===== config.mk =====
export PLATFORM = ihp-sg13g2
export DESIGN_NAME = led_pattern_gen
export DESIGN_NICKNAME = d
export VERILOG_FILES = /design/src/rtl/led_pkg.sv /design/src/rtl/led_pwm.sv /design/src/rtl/led_pattern_gen.sv
export SDC_FILE = /design/constraint.sdc
export NUM_CORES = 1
export LEC_CHECK = 0
export ABC_AREA = 1
export BUFFER_PORTS_ARGS = -buffer_cell sg13g2_buf_2
export CAP_MARGIN = 5
export CELL_PAD_IN_SITES_DETAIL_PLACEMENT = 1
export CELL_PAD_IN_SITES_GLOBAL_PLACEMENT = 1
export CORE_MARGIN = 24
export CORE_UTILIZATION = 51
export CTS_CLUSTER_SIZE = 4
export DETAILED_ROUTE_END_ITERATION = 8
export MAX_ROUTING_LAYER = Metal4
export PLACE_DENSITY = 0.83
export SLEW_MARGIN = 20
export SYNTH_ARGS = -nofsm -noshare
export SYNTH_HDL_FRONTEND = slang
export SYNTH_HIERARCHICAL = 1
export SYNTH_SLANG_ARGS = --single-unit

===== constraint.sdc =====
create_clock -name clk -period 2.2 [get_ports clk]
set_input_delay 0.33 -clock clk [delete_from_list [all_inputs] [get_ports clk]]
set_output_delay 0.33 -clock clk [all_outputs]
set_load 0.05 [all_outputs]

===== src/rtl/led_pkg.sv =====
// rtl/led_pkg.sv - shared mode encodings and PWM width for the LED pattern generator
package led_pkg;

  typedef enum logic [1:0] {
    MODE_COUNT   = 2'd0,
    MODE_SCAN    = 2'd1,
    MODE_BREATHE = 2'd2,
    MODE_OFF     = 2'd3
  } led_mode_e;

  localparam int PWM_W = 8;

endpackage


===== src/rtl/led_pwm.sv =====
// rtl/led_pwm.sv - free-running PWM counter and duty comparator for BREATHE mode
module led_pwm
  import led_pkg::*;
(
  input  logic             clk,
  input  logic             rst,
  input  logic [PWM_W-1:0] duty,
  output logic             on
);

  logic [PWM_W-1:0] pwm_cnt;

  // Runs every cycle regardless of pause so the PWM carrier never stalls.
  always_ff @(posedge clk or posedge rst) begin
    if (rst) pwm_cnt <= '0;
    else     pwm_cnt <= pwm_cnt + 1'b1;
  end

  assign on = (pwm_cnt < duty);

endmodule


===== src/rtl/led_pattern_gen.sv =====
// rtl/led_pattern_gen.sv - LED pattern generator: prescaler, mode register, pattern FSM, led register
// BREATHE mode and its PWM logic are compiled in only with LED_PATTERN_BREATHE_EN.
module led_pattern_gen
  import led_pkg::*;
#(
  parameter int N_LED        = 8,
  parameter int TICK_DIV     = 4194304,
  parameter int BREATHE_STEP = 16
) (
  input  logic             clk,
  input  logic             rst,
  input  logic [1:0]       mode,
  input  logic             pause,
  output logic [N_LED-1:0] led,
  output logic             tick
);

  localparam int PRE_W = $clog2(TICK_DIV);
  localparam int POS_W = (N_LED > 1) ? $clog2(N_LED) : 1;
  localparam logic [PRE_W-1:0] PRE_MAX = PRE_W'(TICK_DIV - 1);
  localparam logic [POS_W-1:0] POS_MAX = POS_W'(N_LED - 1);

  logic [PRE_W-1:0] pre_q, pre_d;
  led_mode_e        act_q, act_d, req_mode;
  logic [N_LED-1:0] cnt_q, cnt_d;
  logic [POS_W-1:0] pos_q, pos_d;
  logic             dir_up_q, dir_up_d;
  logic [N_LED-1:0] led_d;

`ifdef LED_PATTERN_BREATHE_EN
  localparam logic [PWM_W:0] STEP    = (PWM_W + 1)'(BREATHE_STEP);
  localparam logic [PWM_W:0] PWM_MAX = {1'b0, {PWM_W{1'b1}}};

  logic [PWM_W-1:0] duty_q, duty_d;
  logic             ramp_up_q, ramp_up_d;
  logic [PWM_W:0]   duty_up;
  logic             pwm_on;

  assign duty_up  = {1'b0, duty_q} + STEP;
  assign req_mode = led_mode_e'(mode);

  led_pwm u_pwm (
    .clk  (clk),
    .rst  (rst),
    .duty (duty_q),
    .on   (pwm_on)
  );
`else
  // Without BREATHE support, mode 2 is folded into OFF at the mode register.
  assign req_mode = (led_mode_e'(mode) == MODE_BREATHE) ? MODE_OFF : led_mode_e'(mode);
`endif

  assign tick = (pre_q == PRE_MAX) && !pause;

  always_comb begin
    pre_d    = pre_q;
    act_d    = act_q;
    cnt_d    = cnt_q;
    pos_d    = pos_q;
    dir_up_d = dir_up_q;
`ifdef LED_PATTERN_BREATHE_EN
    duty_d    = duty_q;
    ramp_up_d = ramp_up_q;
`endif
    if (!pause) pre_d = tick ? '0 : pre_q + 1'b1;

    if (tick) begin
      if (req_mode != act_q) begin
        // A mode switch restarts the pattern instead of advancing it.
        act_d    = req_mode;
        cnt_d    = '0;
        pos_d    = '0;
        dir_up_d = 1'b1;
`ifdef LED_PATTERN_BREATHE_EN
        duty_d    = '0;
        ramp_up_d = 1'b1;
`endif
      end else begin
        case (act_q)
          MODE_COUNT: cnt_d = cnt_q + 1'b1;
          MODE_SCAN: begin
            if (N_LED == 1) begin
              pos_d = '0;
            end else if (dir_up_q) begin
              if (pos_q == POS_MAX) begin
                dir_up_d = 1'b0;
                pos_d    = pos_q - 1'b1;
              end else begin
                pos_d = pos_q + 1'b1;
              end
            end else begin
              if (pos_q == '0) begin
                dir_up_d = 1'b1;
                pos_d    = pos_q + 1'b1;
              end else begin
                pos_d = pos_q - 1'b1;
              end
            end
          end
`ifdef LED_PATTERN_BREATHE_EN
          MODE_BREATHE: begin
            // Reversing on saturation holds each endpoint for a single tick.
            if (ramp_up_q) begin
              if (duty_up >= PWM_MAX) begin
                duty_d    = PWM_MAX[PWM_W-1:0];
                ramp_up_d = 1'b0;
              end else begin
                duty_d = duty_up[PWM_W-1:0];
              end
            end else begin
              if ({1'b0, duty_q} <= STEP) begin
                duty_d    = '0;
                ramp_up_d = 1'b1;
              end else begin
                duty_d = duty_q - STEP[PWM_W-1:0];
              end
            end
          end
`endif
          default: ;
        endcase
      end
    end

    led_d = '0;
    case (act_q)
      MODE_COUNT:   led_d = cnt_q;
      MODE_SCAN:    led_d = N_LED'(1) << pos_q;
`ifdef LED_PATTERN_BREATHE_EN
      MODE_BREATHE: led_d = {N_LED{pwm_on}};
`endif
      default:      led_d = '0;
    endcase
  end

  always_ff @(posedge clk or posedge rst) begin
    if (rst) begin
      pre_q     <= '0;
      act_q     <= MODE_COUNT;
      cnt_q     <= '0;
      pos_q     <= '0;
      dir_up_q  <= 1'b1;
      led       <= '0;
`ifdef LED_PATTERN_BREATHE_EN
      duty_q    <= '0;
      ramp_up_q <= 1'b1;
`endif
    end else begin
      pre_q     <= pre_d;
      act_q     <= act_d;
      cnt_q     <= cnt_d;
      pos_q     <= pos_d;
      dir_up_q  <= dir_up_d;
      led       <= led_d;
`ifdef LED_PATTERN_BREATHE_EN
      duty_q    <= duty_d;
      ramp_up_q <= ramp_up_d;
`endif
    end
  end

endmodule


==> flow_results.xml, run 1 <==
<?xml version="1.0" encoding="UTF-8"?>
<metrics>
  <group name="sta">
    <metric name="period_minus_slack" unit="ns">1.54</metric>
    <metric name="fin_worst_skew" unit="ns">0.00566</metric>
    <metric name="fanout_violations" unit="">0</metric>
    <metric name="rsz_0062_raised_after_global_routing" unit="">no</metric>
    <metric name="worst_hold_slack" unit="ns">0.283</metric>
    <metric name="worstMarginPinSlew" unit="ns">0.341</metric>
    <metric name="fin_tns_setup" unit="ns">0</metric>
    <metric name="timing.slew.headroom" unit="%">86.4</metric>
    <metric name="drv_slew" unit="">0</metric>
    <metric name="hold_viol_final" unit="">0</metric>
    <metric name="setup-violations-final" unit="">0</metric>
    <metric name="fmax" unit="MHz">648</metric>
    <metric name="final.period_utilization" unit="%">70.2</metric>
  </group>
  <group name="cts">
    <metric name="cts.sink_count" unit="">44</metric>
    <metric name="cts_tree" unit="">built</metric>
    <metric name="cts.hold.buffers_added" unit="">0</metric>
    <metric name="htreeDepth" unit="">3</metric>
    <metric name="ctsResizeCount" unit="">0</metric>
    <metric name="path_clk_slew" unit="ns">0.04</metric>
    <metric name="post_cts_setup_buffer_count" unit="">0</metric>
    <metric name="worst_skew_pair_later_pin_latency" unit="ns">0.23</metric>
    <metric name="root_buffer" unit="">sg13g2_buf_4</metric>
    <metric name="tritoncts.num_buffers" unit="">9</metric>
    <metric name="max-clock-path-buffers" unit="">2</metric>
  </group>
  <group name="worst_setup_path">
    <metric name="crit_buf_inv" unit="">1</metric>
    <metric name="slowest_delay" unit="ns">0.22</metric>
    <metric name="worst-endpoint-arrival" unit="ns">1.21</metric>
    <metric name="crit_path_end_kind" unit="">primary output</metric>
    <metric name="worst-path-max-fanout" unit="">3</metric>
    <metric name="critPathRequiredTime" unit="ns">1.87</metric>
    <metric name="timing.critical_path.from_type" unit="">register</metric>
    <metric name="cp_top_family" unit="">simple AND/OR/NAND/NOR gates</metric>
    <metric name="crit_chain" unit="">nand2_2, nor2_2, nand2_2, nor2b_2, nand3_1, nor2_2, buf_2</metric>
    <metric name="critical_path_class" unit="">register to primary output</metric>
    <metric name="crit_path_max_delay_cell_type" unit="">sg13g2_dfrbpq_1</metric>
  </group>
  <group name="placement">
    <metric name="detailed_place_hpwl" unit="mm">4.68</metric>
    <metric name="port_buffers" unit="">13</metric>
    <metric name="routabilityCongestion" unit="">0.564</metric>
  </group>
  <group name="flow_run">
    <metric name="max-cap-violations" unit="">0</metric>
  </group>
  <group name="drt">
    <metric name="num_vias" unit="">1521</metric>
    <metric name="routed_wl" unit="mm">6.13</metric>
    <metric name="length_of_routed_wiring_on_metal2" unit="mm">3.66</metric>
    <metric name="drt-initial-drc-count" unit="">113</metric>
    <metric name="route.metal4.wl" unit="um">56</metric>
    <metric name="drt-vias-per-instance" unit="">5.76</metric>
    <metric name="mean_routed_wirelength_per_cell" unit="um">23.2</metric>
    <metric name="drcViolationCount" unit="">0</metric>
    <metric name="metal3_wirelength" unit="mm">2.41</metric>
    <metric name="postRouteAntennaNets" unit="">0</metric>
    <metric name="drtPass1Iterations" unit="">4</metric>
  </group>
  <group name="floorplan">
    <metric name="floorplan.initialDensity" unit="%">53.0</metric>
    <metric name="dieArea" unit="mm2">0.0181</metric>
    <metric name="core_area" unit="mm2">0.00719</metric>
    <metric name="fp.dieH" unit="um">134</metric>
    <metric name="fp.dieW" unit="um">134</metric>
    <metric name="rows" unit="">22</metric>
    <metric name="io-pin-count" unit="">14</metric>
    <metric name="n_tap_cell" unit="">0</metric>
  </group>
  <group name="finish">
    <metric name="area_delta_synth_final" unit="%">9.00</metric>
    <metric name="n_antenna_cell" unit="">0</metric>
    <metric name="num-nets-final" unit="">267</metric>
    <metric name="final_layout_size_suffix_gt1_share" unit="%">14.0</metric>
  </group>
  <group name="synth">
    <metric name="post_synth_inst_count" unit="">228</metric>
    <metric name="synth.most_common_cell" unit="">sg13g2_nand2_1</metric>
    <metric name="synth.avg_cell_area" unit="um2">16.7</metric>
    <metric name="ys_top_cells_by_count" unit="">47 x sg13g2_nand2_1, 44 x sg13g2_dfrbpq_1, 24 x sg13g2_inv_1, 17 x sg13g2_nor2_1</metric>
    <metric name="netlist_area" unit="mm2">0.00381</metric>
    <metric name="synthDominantCellAreaShare" unit="%">56.6</metric>
    <metric name="synth.yosys.warnings" unit="">3</metric>
    <metric name="post-synth-top-area-cell" unit="">sg13g2_dfrbpq_1</metric>
    <metric name="synth_cell_type_count" unit="">22</metric>
    <metric name="postSynth.topFlopCell" unit="">sg13g2_dfrbpq_1</metric>
    <metric name="synth_area_leaders" unit="">sg13g2_dfrbpq_1 57%, sg13g2_nand2_1 9.0%, sg13g2_xnor2_1 5.0%, sg13g2_inv_1 3.4%, sg13g2_nor2_1 3.2%</metric>
    <metric name="synth.net_count" unit="">233</metric>
    <metric name="postSynthRegisterBits" unit="">44</metric>
    <metric name="synth_seq_area_share" unit="%">56.6</metric>
  </group>
  <group name="global_route">
    <metric name="global_route.usage.total" unit="%">7.06</metric>
    <metric name="grt_first_pass_wirelength" unit="mm">10.1</metric>
    <metric name="global_route.overflow_total" unit="">0</metric>
    <metric name="antenna_found_initial" unit="">0</metric>
    <metric name="grt_start_max_net_pins" unit="">9</metric>
    <metric name="first_global_vias" unit="">1637</metric>
  </group>
  <group name="power_and_ir_drop">
    <metric name="ir_drop" unit="mV">2.68</metric>
    <metric name="pwr_density_cell" unit="mW/mm2">391</metric>
    <metric name="static-leakage-power" unit="nW">184</metric>
  </group>
  <group name="worst_hold_path">
    <metric name="worstHoldPathType" unit="">register to register</metric>
  </group>
  <group name="outcome">
    <metric name="result_of_the_run" unit="">completed</metric>
  </group>
</metrics>
## worst register-to-register path, stage delays in order, from the launching register on
cell and delay (ns):
sg13g2_dfrbpq_1 0.22, sg13g2_nand2_2 0.07, sg13g2_nor2_2 0.09, sg13g2_nand2_2 0.07, sg13g2_nor2b_2 0.06, sg13g2_nand3_1 0.18
sg13g2_nor2_2 0.12, sg13g2_buf_1 0.21, sg13g2_o21ai_1 0.15, sg13g2_nand2_1 0.06, sg13g2_nand2_1 0.06
## final timing paths
path	slack (ns)	cells past startpoint	end	startpoint
setup / recovery	0.66	7	tick	pre_q[0]
hold / removal	0.28	1	pre_q[15]	pre_q[15]
setup reg to reg	0.78	10	pos_q[1]	pre_q[0]
hold reg to reg	0.28	1	pre_q[15]	pre_q[15]
max in group asynchronous	1.27	4	dir_up_q	rst
min in group asynchronous	0.45	2	pre_q[12]	rst
## layout by cell type, fill, tap and decap left out
cell              n
sg13g2_nor3_1     4
sg13g2_xnor2_1   13
sg13g2_nand4_1    7
sg13g2_buf_4      9
sg13g2_inv_4      2
sg13g2_buf_2     13
sg13g2_dfrbpq_1  44
sg13g2_nand3_1   13
sg13g2_buf_1     10
sg13g2_nand2_1   47
sg13g2_nand2b_1   1
sg13g2_a21oi_1    9
sg13g2_and2_1     2
sg13g2_nor2_2     5
sg13g2_xor2_1     6
sg13g2_inv_1     28
sg13g2_nor2b_1    8
sg13g2_o21ai_1   10
sg13g2_nor4_1     3
sg13g2_nor2_1    17
sg13g2_nor3_2     2
sg13g2_nand2_2    4
sg13g2_a21o_1     5
sg13g2_nor2b_2    1
sg13g2_mux2_2     1
## routing by layer
layer	track usage (%)	share of wire, %	up-vias
Metal5	-	0	-
Metal4	0	0.91	0
Metal3	7.35	39	11
Metal2	13.7	60	675
Metal1	-	-	835
## area by class of cell
type	instances	area, um2
timing repair buffer	23	191
clock inverter	4	21.8
clock buffer	9	131
multi-input combinational	158	1500
fill	473	3030
inverter	26	152
sequential	44	2160
## power by group
part	switching, mW	internal [mW]
clock	0.179	0.156
combinational	0.0513	0.0435
sequential	0.0348	1.16
total	0.265	1.36
## registers in the layout, summed over array words and instances (netlist names)
register	count
pre_q	22
act_q	2
cnt_q	8
dir_up_q	1
led	8
pos_q	3
## logic make-up (layout without fill, tap and decap cells)
| family | Yosys count | in the layout | synth area share, % |
|---|---|---|---|
| muxes | 1 | 1 | 0.524 |
| xor gates and xnor gates | 19 | 19 | 7.24 |
| AOI/OAI and AO/OA | 24 | 24 | 6.19 |
| and+or+nand+nor | 114 | 114 | 25.5 |
| DFF | 44 | 44 | 56.6 |
| buffers and inverters | 26 | 62 | 4.00 |
## stage by stage
step | setup WS (ns) | cell area (um2) | utilization [%] | power, mW | std cells
after floorplan | 0.793 | 3810 | - | 1.28 | 228
after global placement | 0.727 | 4000 | 55.7 | 1.30 | 251
after detailed placement | 0.626 | 4000 | 55.7 | 1.31 | 251
after CTS | 0.630 | 4150 | 57.8 | 1.64 | 264
after global routing | 0.509 | 4150 | 57.8 | 1.69 | 264
final | 0.656 | 4150 | 57.8 | 1.62 | 264
Power figures use the tool's default switching activity.
==> run 2, diff against run 1 <==
--- a/config.mk
+++ b/config.mk
@@ -11,11 +11,11 @@
 export CELL_PAD_IN_SITES_DETAIL_PLACEMENT = 1
 export CELL_PAD_IN_SITES_GLOBAL_PLACEMENT = 1
 export CORE_MARGIN = 24
-export CORE_UTILIZATION = 51
+export CORE_UTILIZATION = 43
 export CTS_CLUSTER_SIZE = 4
 export DETAILED_ROUTE_END_ITERATION = 8
 export MAX_ROUTING_LAYER = Metal4
-export PLACE_DENSITY = 0.83
+export PLACE_DENSITY = 0.75
 export SLEW_MARGIN = 20
 export SYNTH_ARGS = -nofsm -noshare
 export SYNTH_HDL_FRONTEND = slang
==> constraint.sdc (replaced) <==
create_clock -name clk -period 1.4 [get_ports clk]
set_input_delay 0.21 -clock clk [delete_from_list [all_inputs] [get_ports clk]]
set_output_delay 0.21 -clock clk [all_outputs]
set_load 0.05 [all_outputs]
==> flow_results.xml, run 2 (synthesized netlist as in run 1, its figures left out) <==
<?xml version="1.0" encoding="UTF-8"?>
<metrics>
  <group name="cts">
    <metric name="root_buffer" unit="">sg13g2_buf_4</metric>
    <metric name="max-clock-path-buffers" unit="">2</metric>
    <metric name="path_clk_slew" unit="ns">0.05</metric>
    <metric name="cts.sink_count" unit="">44</metric>
    <metric name="cts.hold.buffers_added" unit="">0</metric>
    <metric name="tritoncts.num_buffers" unit="">9</metric>
    <metric name="worst_skew_pair_later_pin_latency" unit="ns">0.23</metric>
    <metric name="htreeDepth" unit="">3</metric>
    <metric name="cts_tree" unit="">built</metric>
  </group>
  <group name="sta">
    <metric name="layout_setup_ws" unit="ns">0.134</metric>
    <metric name="setup-violations-final" unit="">0</metric>
    <metric name="drv_slew" unit="">0</metric>
    <metric name="rsz_0062_raised_after_global_routing" unit="">yes</metric>
    <metric name="worst_hold_slack" unit="ns">0.169</metric>
    <metric name="fmax" unit="MHz">790</metric>
    <metric name="worstMarginPinSlew" unit="ns">0.273</metric>
    <metric name="hold_viol_final" unit="">0</metric>
    <metric name="fanout_violations" unit="">0</metric>
    <metric name="timing.slew.headroom" unit="%">89.1</metric>
    <metric name="fin_tns_setup" unit="ns">0</metric>
    <metric name="fin_worst_skew" unit="ns">0.00797</metric>
    <metric name="period_minus_slack" unit="ns">1.27</metric>
    <metric name="final.period_utilization" unit="%">90.4</metric>
  </group>
  <group name="worst_setup_path">
    <metric name="worst_r2r_endpoint" unit="">act_q[1]</metric>
    <metric name="critical_path_class" unit="">register to primary output</metric>
    <metric name="r2r_start" unit="">pre_q[0]</metric>
    <metric name="setup.worst_path.end" unit="">tick</metric>
    <metric name="reg2reg_slack" unit="ns">0.15</metric>
    <metric name="timing.critical_path.from_type" unit="">register</metric>
    <metric name="worst_r2r_path_depth" unit="">9</metric>
    <metric name="worst-endpoint-arrival" unit="ns">1.06</metric>
    <metric name="critPathRequiredTime" unit="ns">1.19</metric>
    <metric name="crit_path_end_kind" unit="">primary output</metric>
    <metric name="worst-path-max-fanout" unit="">3</metric>
    <metric name="worstSetupStartpoint" unit="">pre_q[0]</metric>
  </group>
  <group name="floorplan">
    <metric name="core_area" unit="mm2">0.00853</metric>
    <metric name="dieArea" unit="mm2">0.0202</metric>
    <metric name="fp.dieH" unit="um">142</metric>
    <metric name="n_tap_cell" unit="">0</metric>
    <metric name="rows" unit="">24</metric>
    <metric name="floorplan.initialDensity" unit="%">44.6</metric>
    <metric name="fp.dieW" unit="um">142</metric>
    <metric name="io-pin-count" unit="">14</metric>
  </group>
  <group name="drt">
    <metric name="num_vias" unit="">1593</metric>
    <metric name="drcViolationCount" unit="">0</metric>
    <metric name="drt-vias-per-instance" unit="">5.73</metric>
    <metric name="drtPass1Iterations" unit="">4</metric>
    <metric name="mean_routed_wirelength_per_cell" unit="um">22.6</metric>
    <metric name="routed_wl" unit="mm">6.29</metric>
    <metric name="postRouteAntennaNets" unit="">0</metric>
    <metric name="drt-initial-drc-count" unit="">105</metric>
  </group>
  <group name="power_and_ir_drop">
    <metric name="p_total" unit="mW">2.62</metric>
    <metric name="static-leakage-power" unit="nW">255</metric>
    <metric name="pwr_density_cell" unit="mW/mm2">606</metric>
    <metric name="ir_drop" unit="mV">3.44</metric>
  </group>
  <group name="finish">
    <metric name="final_core_utilization" unit="%">50.6</metric>
    <metric name="layout.cells.most_common_list" unit="">45 x sg13g2_nand2_1, 35 x sg13g2_dfrbpq_1, 28 x sg13g2_inv_1, 19 x sg13g2_buf_1, 17 x sg13g2_nor2_1</metric>
    <metric name="largest_reg_flops" unit="">22</metric>
    <metric name="num-nets-final" unit="">281</metric>
    <metric name="mostFrequentLayoutCell" unit="">sg13g2_nand2_1</metric>
    <metric name="final_layout_size_suffix_gt1_share" unit="%">19.1</metric>
    <metric name="area_delta_synth_final" unit="%">13.3</metric>
    <metric name="n_antenna_cell" unit="">0</metric>
    <metric name="instances_no_fill" unit="">278</metric>
    <metric name="registers.top_by_ff_count" unit="">pre_q</metric>
    <metric name="finalInstanceArea" unit="mm2">0.00432</metric>
    <metric name="reg_top3" unit="">pre_q (22), cnt_q (8), led (8)</metric>
  </group>
  <group name="placement">
    <metric name="port_buffers" unit="">13</metric>
    <metric name="place.detailed.instances" unit="">257</metric>
    <metric name="routabilityCongestion" unit="">0.560</metric>
    <metric name="post_place_instance_area" unit="mm2">0.00407</metric>
    <metric name="pre_cts_setup_slack" unit="ns">0.114</metric>
    <metric name="detailed_place_hpwl" unit="mm">4.79</metric>
  </group>
  <group name="flow_run">
    <metric name="max-cap-violations" unit="">0</metric>
  </group>
  <group name="global_route">
    <metric name="global_route.usage.total" unit="%">6.45</metric>
    <metric name="globalRoutemetal3Util" unit="%">6.98</metric>
    <metric name="global_route.overflow_total" unit="">0</metric>
    <metric name="first_global_vias" unit="">1727</metric>
    <metric name="antenna_found_initial" unit="">0</metric>
    <metric name="grt.metal4_usage" unit="%">0</metric>
    <metric name="grt_start_max_net_pins" unit="">9</metric>
    <metric name="grt_first_pass_wirelength" unit="mm">10.3</metric>
    <metric name="gr-usage-metal2" unit="%">12.2</metric>
    <metric name="global_route.peak_usage_layer" unit="">Metal2</metric>
  </group>
  <group name="outcome">
    <metric name="result_of_the_run" unit="">completed</metric>
  </group>
  <group name="worst_hold_path">
    <metric name="worstHoldPathType" unit="">input pin to register</metric>
  </group>
</metrics>
-- run 2: cell types whose count changed in the layout (fill, tap and decap cells not counted), sizes merged --
cell / delta
buf: +14
-- run 2: worst min-delay path by stage --
stage,startpoint,cells after the start,end
global route,pause,2,pre_q[0]
global placement,pre_q[19],1,pre_q[19]
CTS,pause,2,pre_q[0]
finish,pause,2,pre_q[0]
detailed placement,pre_q[21],2,pre_q[21]
floorplan,pre_q[15],1,pre_q[15]
-- run 2: worst max-delay path: stages (launching register included) --
cell	delay [ns]
sg13g2_dfrbpq_2	0.20
sg13g2_nand2_2	0.06
sg13g2_nor2_2	0.08
sg13g2_nand2_2	0.07
sg13g2_nor2b_2	0.06
sg13g2_nand3_1	0.12
sg13g2_nor2_2	0.12
sg13g2_buf_8	0.12
-- run 2: cell type report --
cell class	instances	area [um2]
multi-input cells	158	1510
clock inverters	4	21.8
inverters	26	152
repair buffers	37	330
flip-flops and latches	44	2170
fillers	590	4220
clock buffers	9	131
-- run 2: repair_timing --
item                                    4_1_cts  5_1_grt
pin swaps                                     1        5
setup buffers                                 1        7
endpoints found under the setup margin        1        6
resized for setup                             1       13
cloned                                        0        0
hold endpoints to repair                      0        0
-- run 2: routing by layer --
layer,vias up,wire length (um)
Metal1,872,-
Metal2,702,3590
Metal3,19,2630
Metal4,0,65
Metal5,-,0
-- run 2: power by group --
part	switching, mW	internal (mW)
combinational	0.101	0.0959
clock	0.285	0.245
sequential	0.0477	1.84
total	0.434	2.18
==> run 3, diff against run 2 <==
--- a/config.mk
+++ b/config.mk
@@ -11,11 +11,12 @@
 export CELL_PAD_IN_SITES_DETAIL_PLACEMENT = 1
 export CELL_PAD_IN_SITES_GLOBAL_PLACEMENT = 1
 export CORE_MARGIN = 24
-export CORE_UTILIZATION = 43
+export CORE_UTILIZATION = 44
+export CTS_BUF_LIST = sg13g2_buf_2
 export CTS_CLUSTER_SIZE = 4
 export DETAILED_ROUTE_END_ITERATION = 8
 export MAX_ROUTING_LAYER = Metal4
-export PLACE_DENSITY = 0.75
+export PLACE_DENSITY = 0.76
 export SLEW_MARGIN = 20
 export SYNTH_ARGS = -nofsm -noshare
 export SYNTH_HDL_FRONTEND = slang
==> flow_results.xml, run 3 (synthesized netlist as in run 1, its figures left out) <==
<?xml version="1.0" encoding="UTF-8"?>
<metrics>
  <group name="cts">
    <metric name="tritoncts.num_buffers" unit="">9</metric>
    <metric name="cts.sink_count" unit="">44</metric>
    <metric name="path_clk_slew" unit="ns">0.06</metric>
    <metric name="htreeDepth" unit="">3</metric>
    <metric name="max-clock-path-buffers" unit="">2</metric>
    <metric name="root_buffer" unit="">sg13g2_buf_2</metric>
    <metric name="cts_tree" unit="">built</metric>
    <metric name="cts.hold.buffers_added" unit="">0</metric>
    <metric name="worst_skew_pair_later_pin_latency" unit="ns">0.26</metric>
  </group>
  <group name="finish">
    <metric name="instances_no_fill" unit="">286</metric>
    <metric name="reg_top3" unit="">pre_q (22), cnt_q (8), led (8)</metric>
    <metric name="mostFrequentLayoutCell" unit="">sg13g2_nand2_1</metric>
    <metric name="largest_reg_flops" unit="">22</metric>
    <metric name="final_layout_size_suffix_gt1_share" unit="%">19.6</metric>
    <metric name="num-nets-final" unit="">289</metric>
    <metric name="n_antenna_cell" unit="">0</metric>
    <metric name="nFillCells" unit="">552</metric>
    <metric name="registers.top_by_ff_count" unit="">pre_q</metric>
    <metric name="area_delta_synth_final" unit="%">13.9</metric>
    <metric name="layout.cells.most_common_list" unit="">43 x sg13g2_nand2_1, 35 x sg13g2_dfrbpq_1, 28 x sg13g2_inv_1, 26 x sg13g2_buf_1, 25 x sg13g2_buf_2</metric>
  </group>
  <group name="drt">
    <metric name="num_vias" unit="">1606</metric>
    <metric name="mean_routed_wirelength_per_cell" unit="um">22.7</metric>
    <metric name="drtPass1Iterations" unit="">4</metric>
    <metric name="postRouteAntennaNets" unit="">0</metric>
    <metric name="route.metal4.wl" unit="um">24</metric>
    <metric name="length_of_routed_wiring_on_metal2" unit="mm">3.62</metric>
    <metric name="routed.top_layer" unit="">Metal4</metric>
    <metric name="routed_wl" unit="mm">6.50</metric>
    <metric name="drt-initial-drc-count" unit="">112</metric>
    <metric name="drcViolationCount" unit="">0</metric>
    <metric name="metal3_wirelength" unit="mm">2.85</metric>
    <metric name="drt-vias-per-instance" unit="">5.62</metric>
  </group>
  <group name="placement">
    <metric name="pre_cts_setup_slack" unit="ns">-0.0766</metric>
    <metric name="port_buffers" unit="">13</metric>
    <metric name="place.detailed.instances" unit="">257</metric>
    <metric name="detailed_place_hpwl" unit="mm">4.85</metric>
    <metric name="routabilityCongestion" unit="">0.576</metric>
  </group>
  <group name="sta">
    <metric name="worstMarginPinSlew" unit="ns">0.358</metric>
    <metric name="fin_worst_skew" unit="ns">0.00732</metric>
    <metric name="fmax" unit="MHz">768</metric>
    <metric name="fin_tns_setup" unit="ns">0</metric>
    <metric name="setup-violations-final" unit="">0</metric>
    <metric name="timing.slew.headroom" unit="%">85.7</metric>
    <metric name="layout_setup_ws" unit="ns">0.0980</metric>
    <metric name="final.period_utilization" unit="%">93.0</metric>
    <metric name="rsz_0062_raised_after_global_routing" unit="">yes</metric>
    <metric name="period_minus_slack" unit="ns">1.30</metric>
    <metric name="fanout_violations" unit="">0</metric>
    <metric name="drv_slew" unit="">0</metric>
    <metric name="worst_hold_slack" unit="ns">0.137</metric>
    <metric name="hold_viol_final" unit="">0</metric>
  </group>
  <group name="power_and_ir_drop">
    <metric name="sw_ratio" unit="%">17.2</metric>
    <metric name="power.combinational.fraction" unit="%">8.7</metric>
    <metric name="p_int" unit="mW">2.06</metric>
    <metric name="ir_drop" unit="mV">4.05</metric>
    <metric name="pwr-share-seq" unit="%">75.0</metric>
    <metric name="net_switching_component_of_the_power" unit="uW">430</metric>
    <metric name="pwr_density_cell" unit="mW/mm2">575</metric>
    <metric name="static-leakage-power" unit="nW">222</metric>
    <metric name="p_total" unit="mW">2.49</metric>
    <metric name="power_share_of_the_clock_group" unit="%">16.3</metric>
  </group>
  <group name="floorplan">
    <metric name="dieArea" unit="mm2">0.0199</metric>
    <metric name="n_tap_cell" unit="">0</metric>
    <metric name="fp.dieH" unit="um">141</metric>
    <metric name="io-pin-count" unit="">14</metric>
    <metric name="floorplan.initialDensity" unit="%">47.3</metric>
    <metric name="rows" unit="">23</metric>
    <metric name="core_area" unit="mm2">0.00805</metric>
    <metric name="fp.dieW" unit="um">141</metric>
  </group>
  <group name="worst_setup_path">
    <metric name="critical_path_class" unit="">register to primary output</metric>
    <metric name="worst-endpoint-arrival" unit="ns">1.09</metric>
    <metric name="worst-path-max-fanout" unit="">2</metric>
    <metric name="crit_path_end_kind" unit="">primary output</metric>
    <metric name="critPathRequiredTime" unit="ns">1.19</metric>
    <metric name="timing.critical_path.from_type" unit="">register</metric>
  </group>
  <group name="global_route">
    <metric name="global_route.overflow_total" unit="">0</metric>
    <metric name="grt_start_max_net_pins" unit="">9</metric>
    <metric name="grt_first_pass_wirelength" unit="mm">10.4</metric>
    <metric name="first_global_vias" unit="">1721</metric>
    <metric name="antenna_found_initial" unit="">0</metric>
    <metric name="global_route.usage.total" unit="%">6.55</metric>
  </group>
  <group name="worst_hold_path">
    <metric name="worstHoldPathType" unit="">input pin to register</metric>
  </group>
  <group name="outcome">
    <metric name="result_of_the_run" unit="">completed</metric>
  </group>
  <group name="flow_run">
    <metric name="max-cap-violations" unit="">0</metric>
  </group>
</metrics>
==> run 3: power groups by stage <==
stage	logic [mW]	clock network (mW)	registers, mW
after floorplan	0.117	0	1.89
after global placement	0.147	0	1.90
after detailed placement	0.155	0	1.90
after CTS	0.156	0.427	1.86
after global routing	0.240	0.484	1.87
final	0.216	0.407	1.87
==> run 3: final timing paths <==
check | start | to | slack, ns | cells after the start
setup / recovery | pre_q[1] | tick | 0.1 | 7
hold / removal | pause | pre_q[0] | 0.14 | 2
setup reg to reg | pre_q[1] | pos_q[1] | 0.13 | 11
hold reg to reg | pre_q[4] | pre_q[4] | 0.29 | 1
max in group asynchronous | rst | led[5] | 0.79 | 4
min in group asynchronous | rst | act_q[0] | 0.26 | 2
==> run 3: cell type report <==
class	count	area, um2	area share (%)
inverters	26	152	3.51
flip-flops and latches	44	2170	50.0
multi-input cells	158	1520	34.9
clock inverters	4	21.8	0.502
clock buffers	9	81.6	1.88
repair buffers	45	396	9.11
==> run 3: repair_timing <==
| item | 4_1_cts | 5_1_grt |
|---|---|---|
| setup buffers | 2 | 14 |
| pin swaps | 1 | 9 |
| resized for setup | 1 | 16 |
| endpoints found under the setup margin | 1 | 8 |
==> run 3: critical path, stage by stage (launching register included) <==
cell	delay, ns
sg13g2_dfrbpq_2	0.21
sg13g2_nand2_2	0.06
sg13g2_nor2_2	0.08
sg13g2_nand2_2	0.07
sg13g2_nor2b_2	0.07
sg13g2_nand3_1	0.13
sg13g2_nor2_2	0.11
sg13g2_buf_8	0.11
==> run 3: stage by stage <==
step	area, um2	util, %
finish	4340	53.9
global route	4340	53.9
CTS	4190	52.1
detailed placement	4070	50.6
global placement	4070	50.6
floorplan	3810	-
==> run 3: metal layers <==
layer	track usage (%)	vias to the layer above
Metal1	-	885
Metal2	11.6	714
Metal3	7.70	7
Metal4	0	0
Metal5	-	-
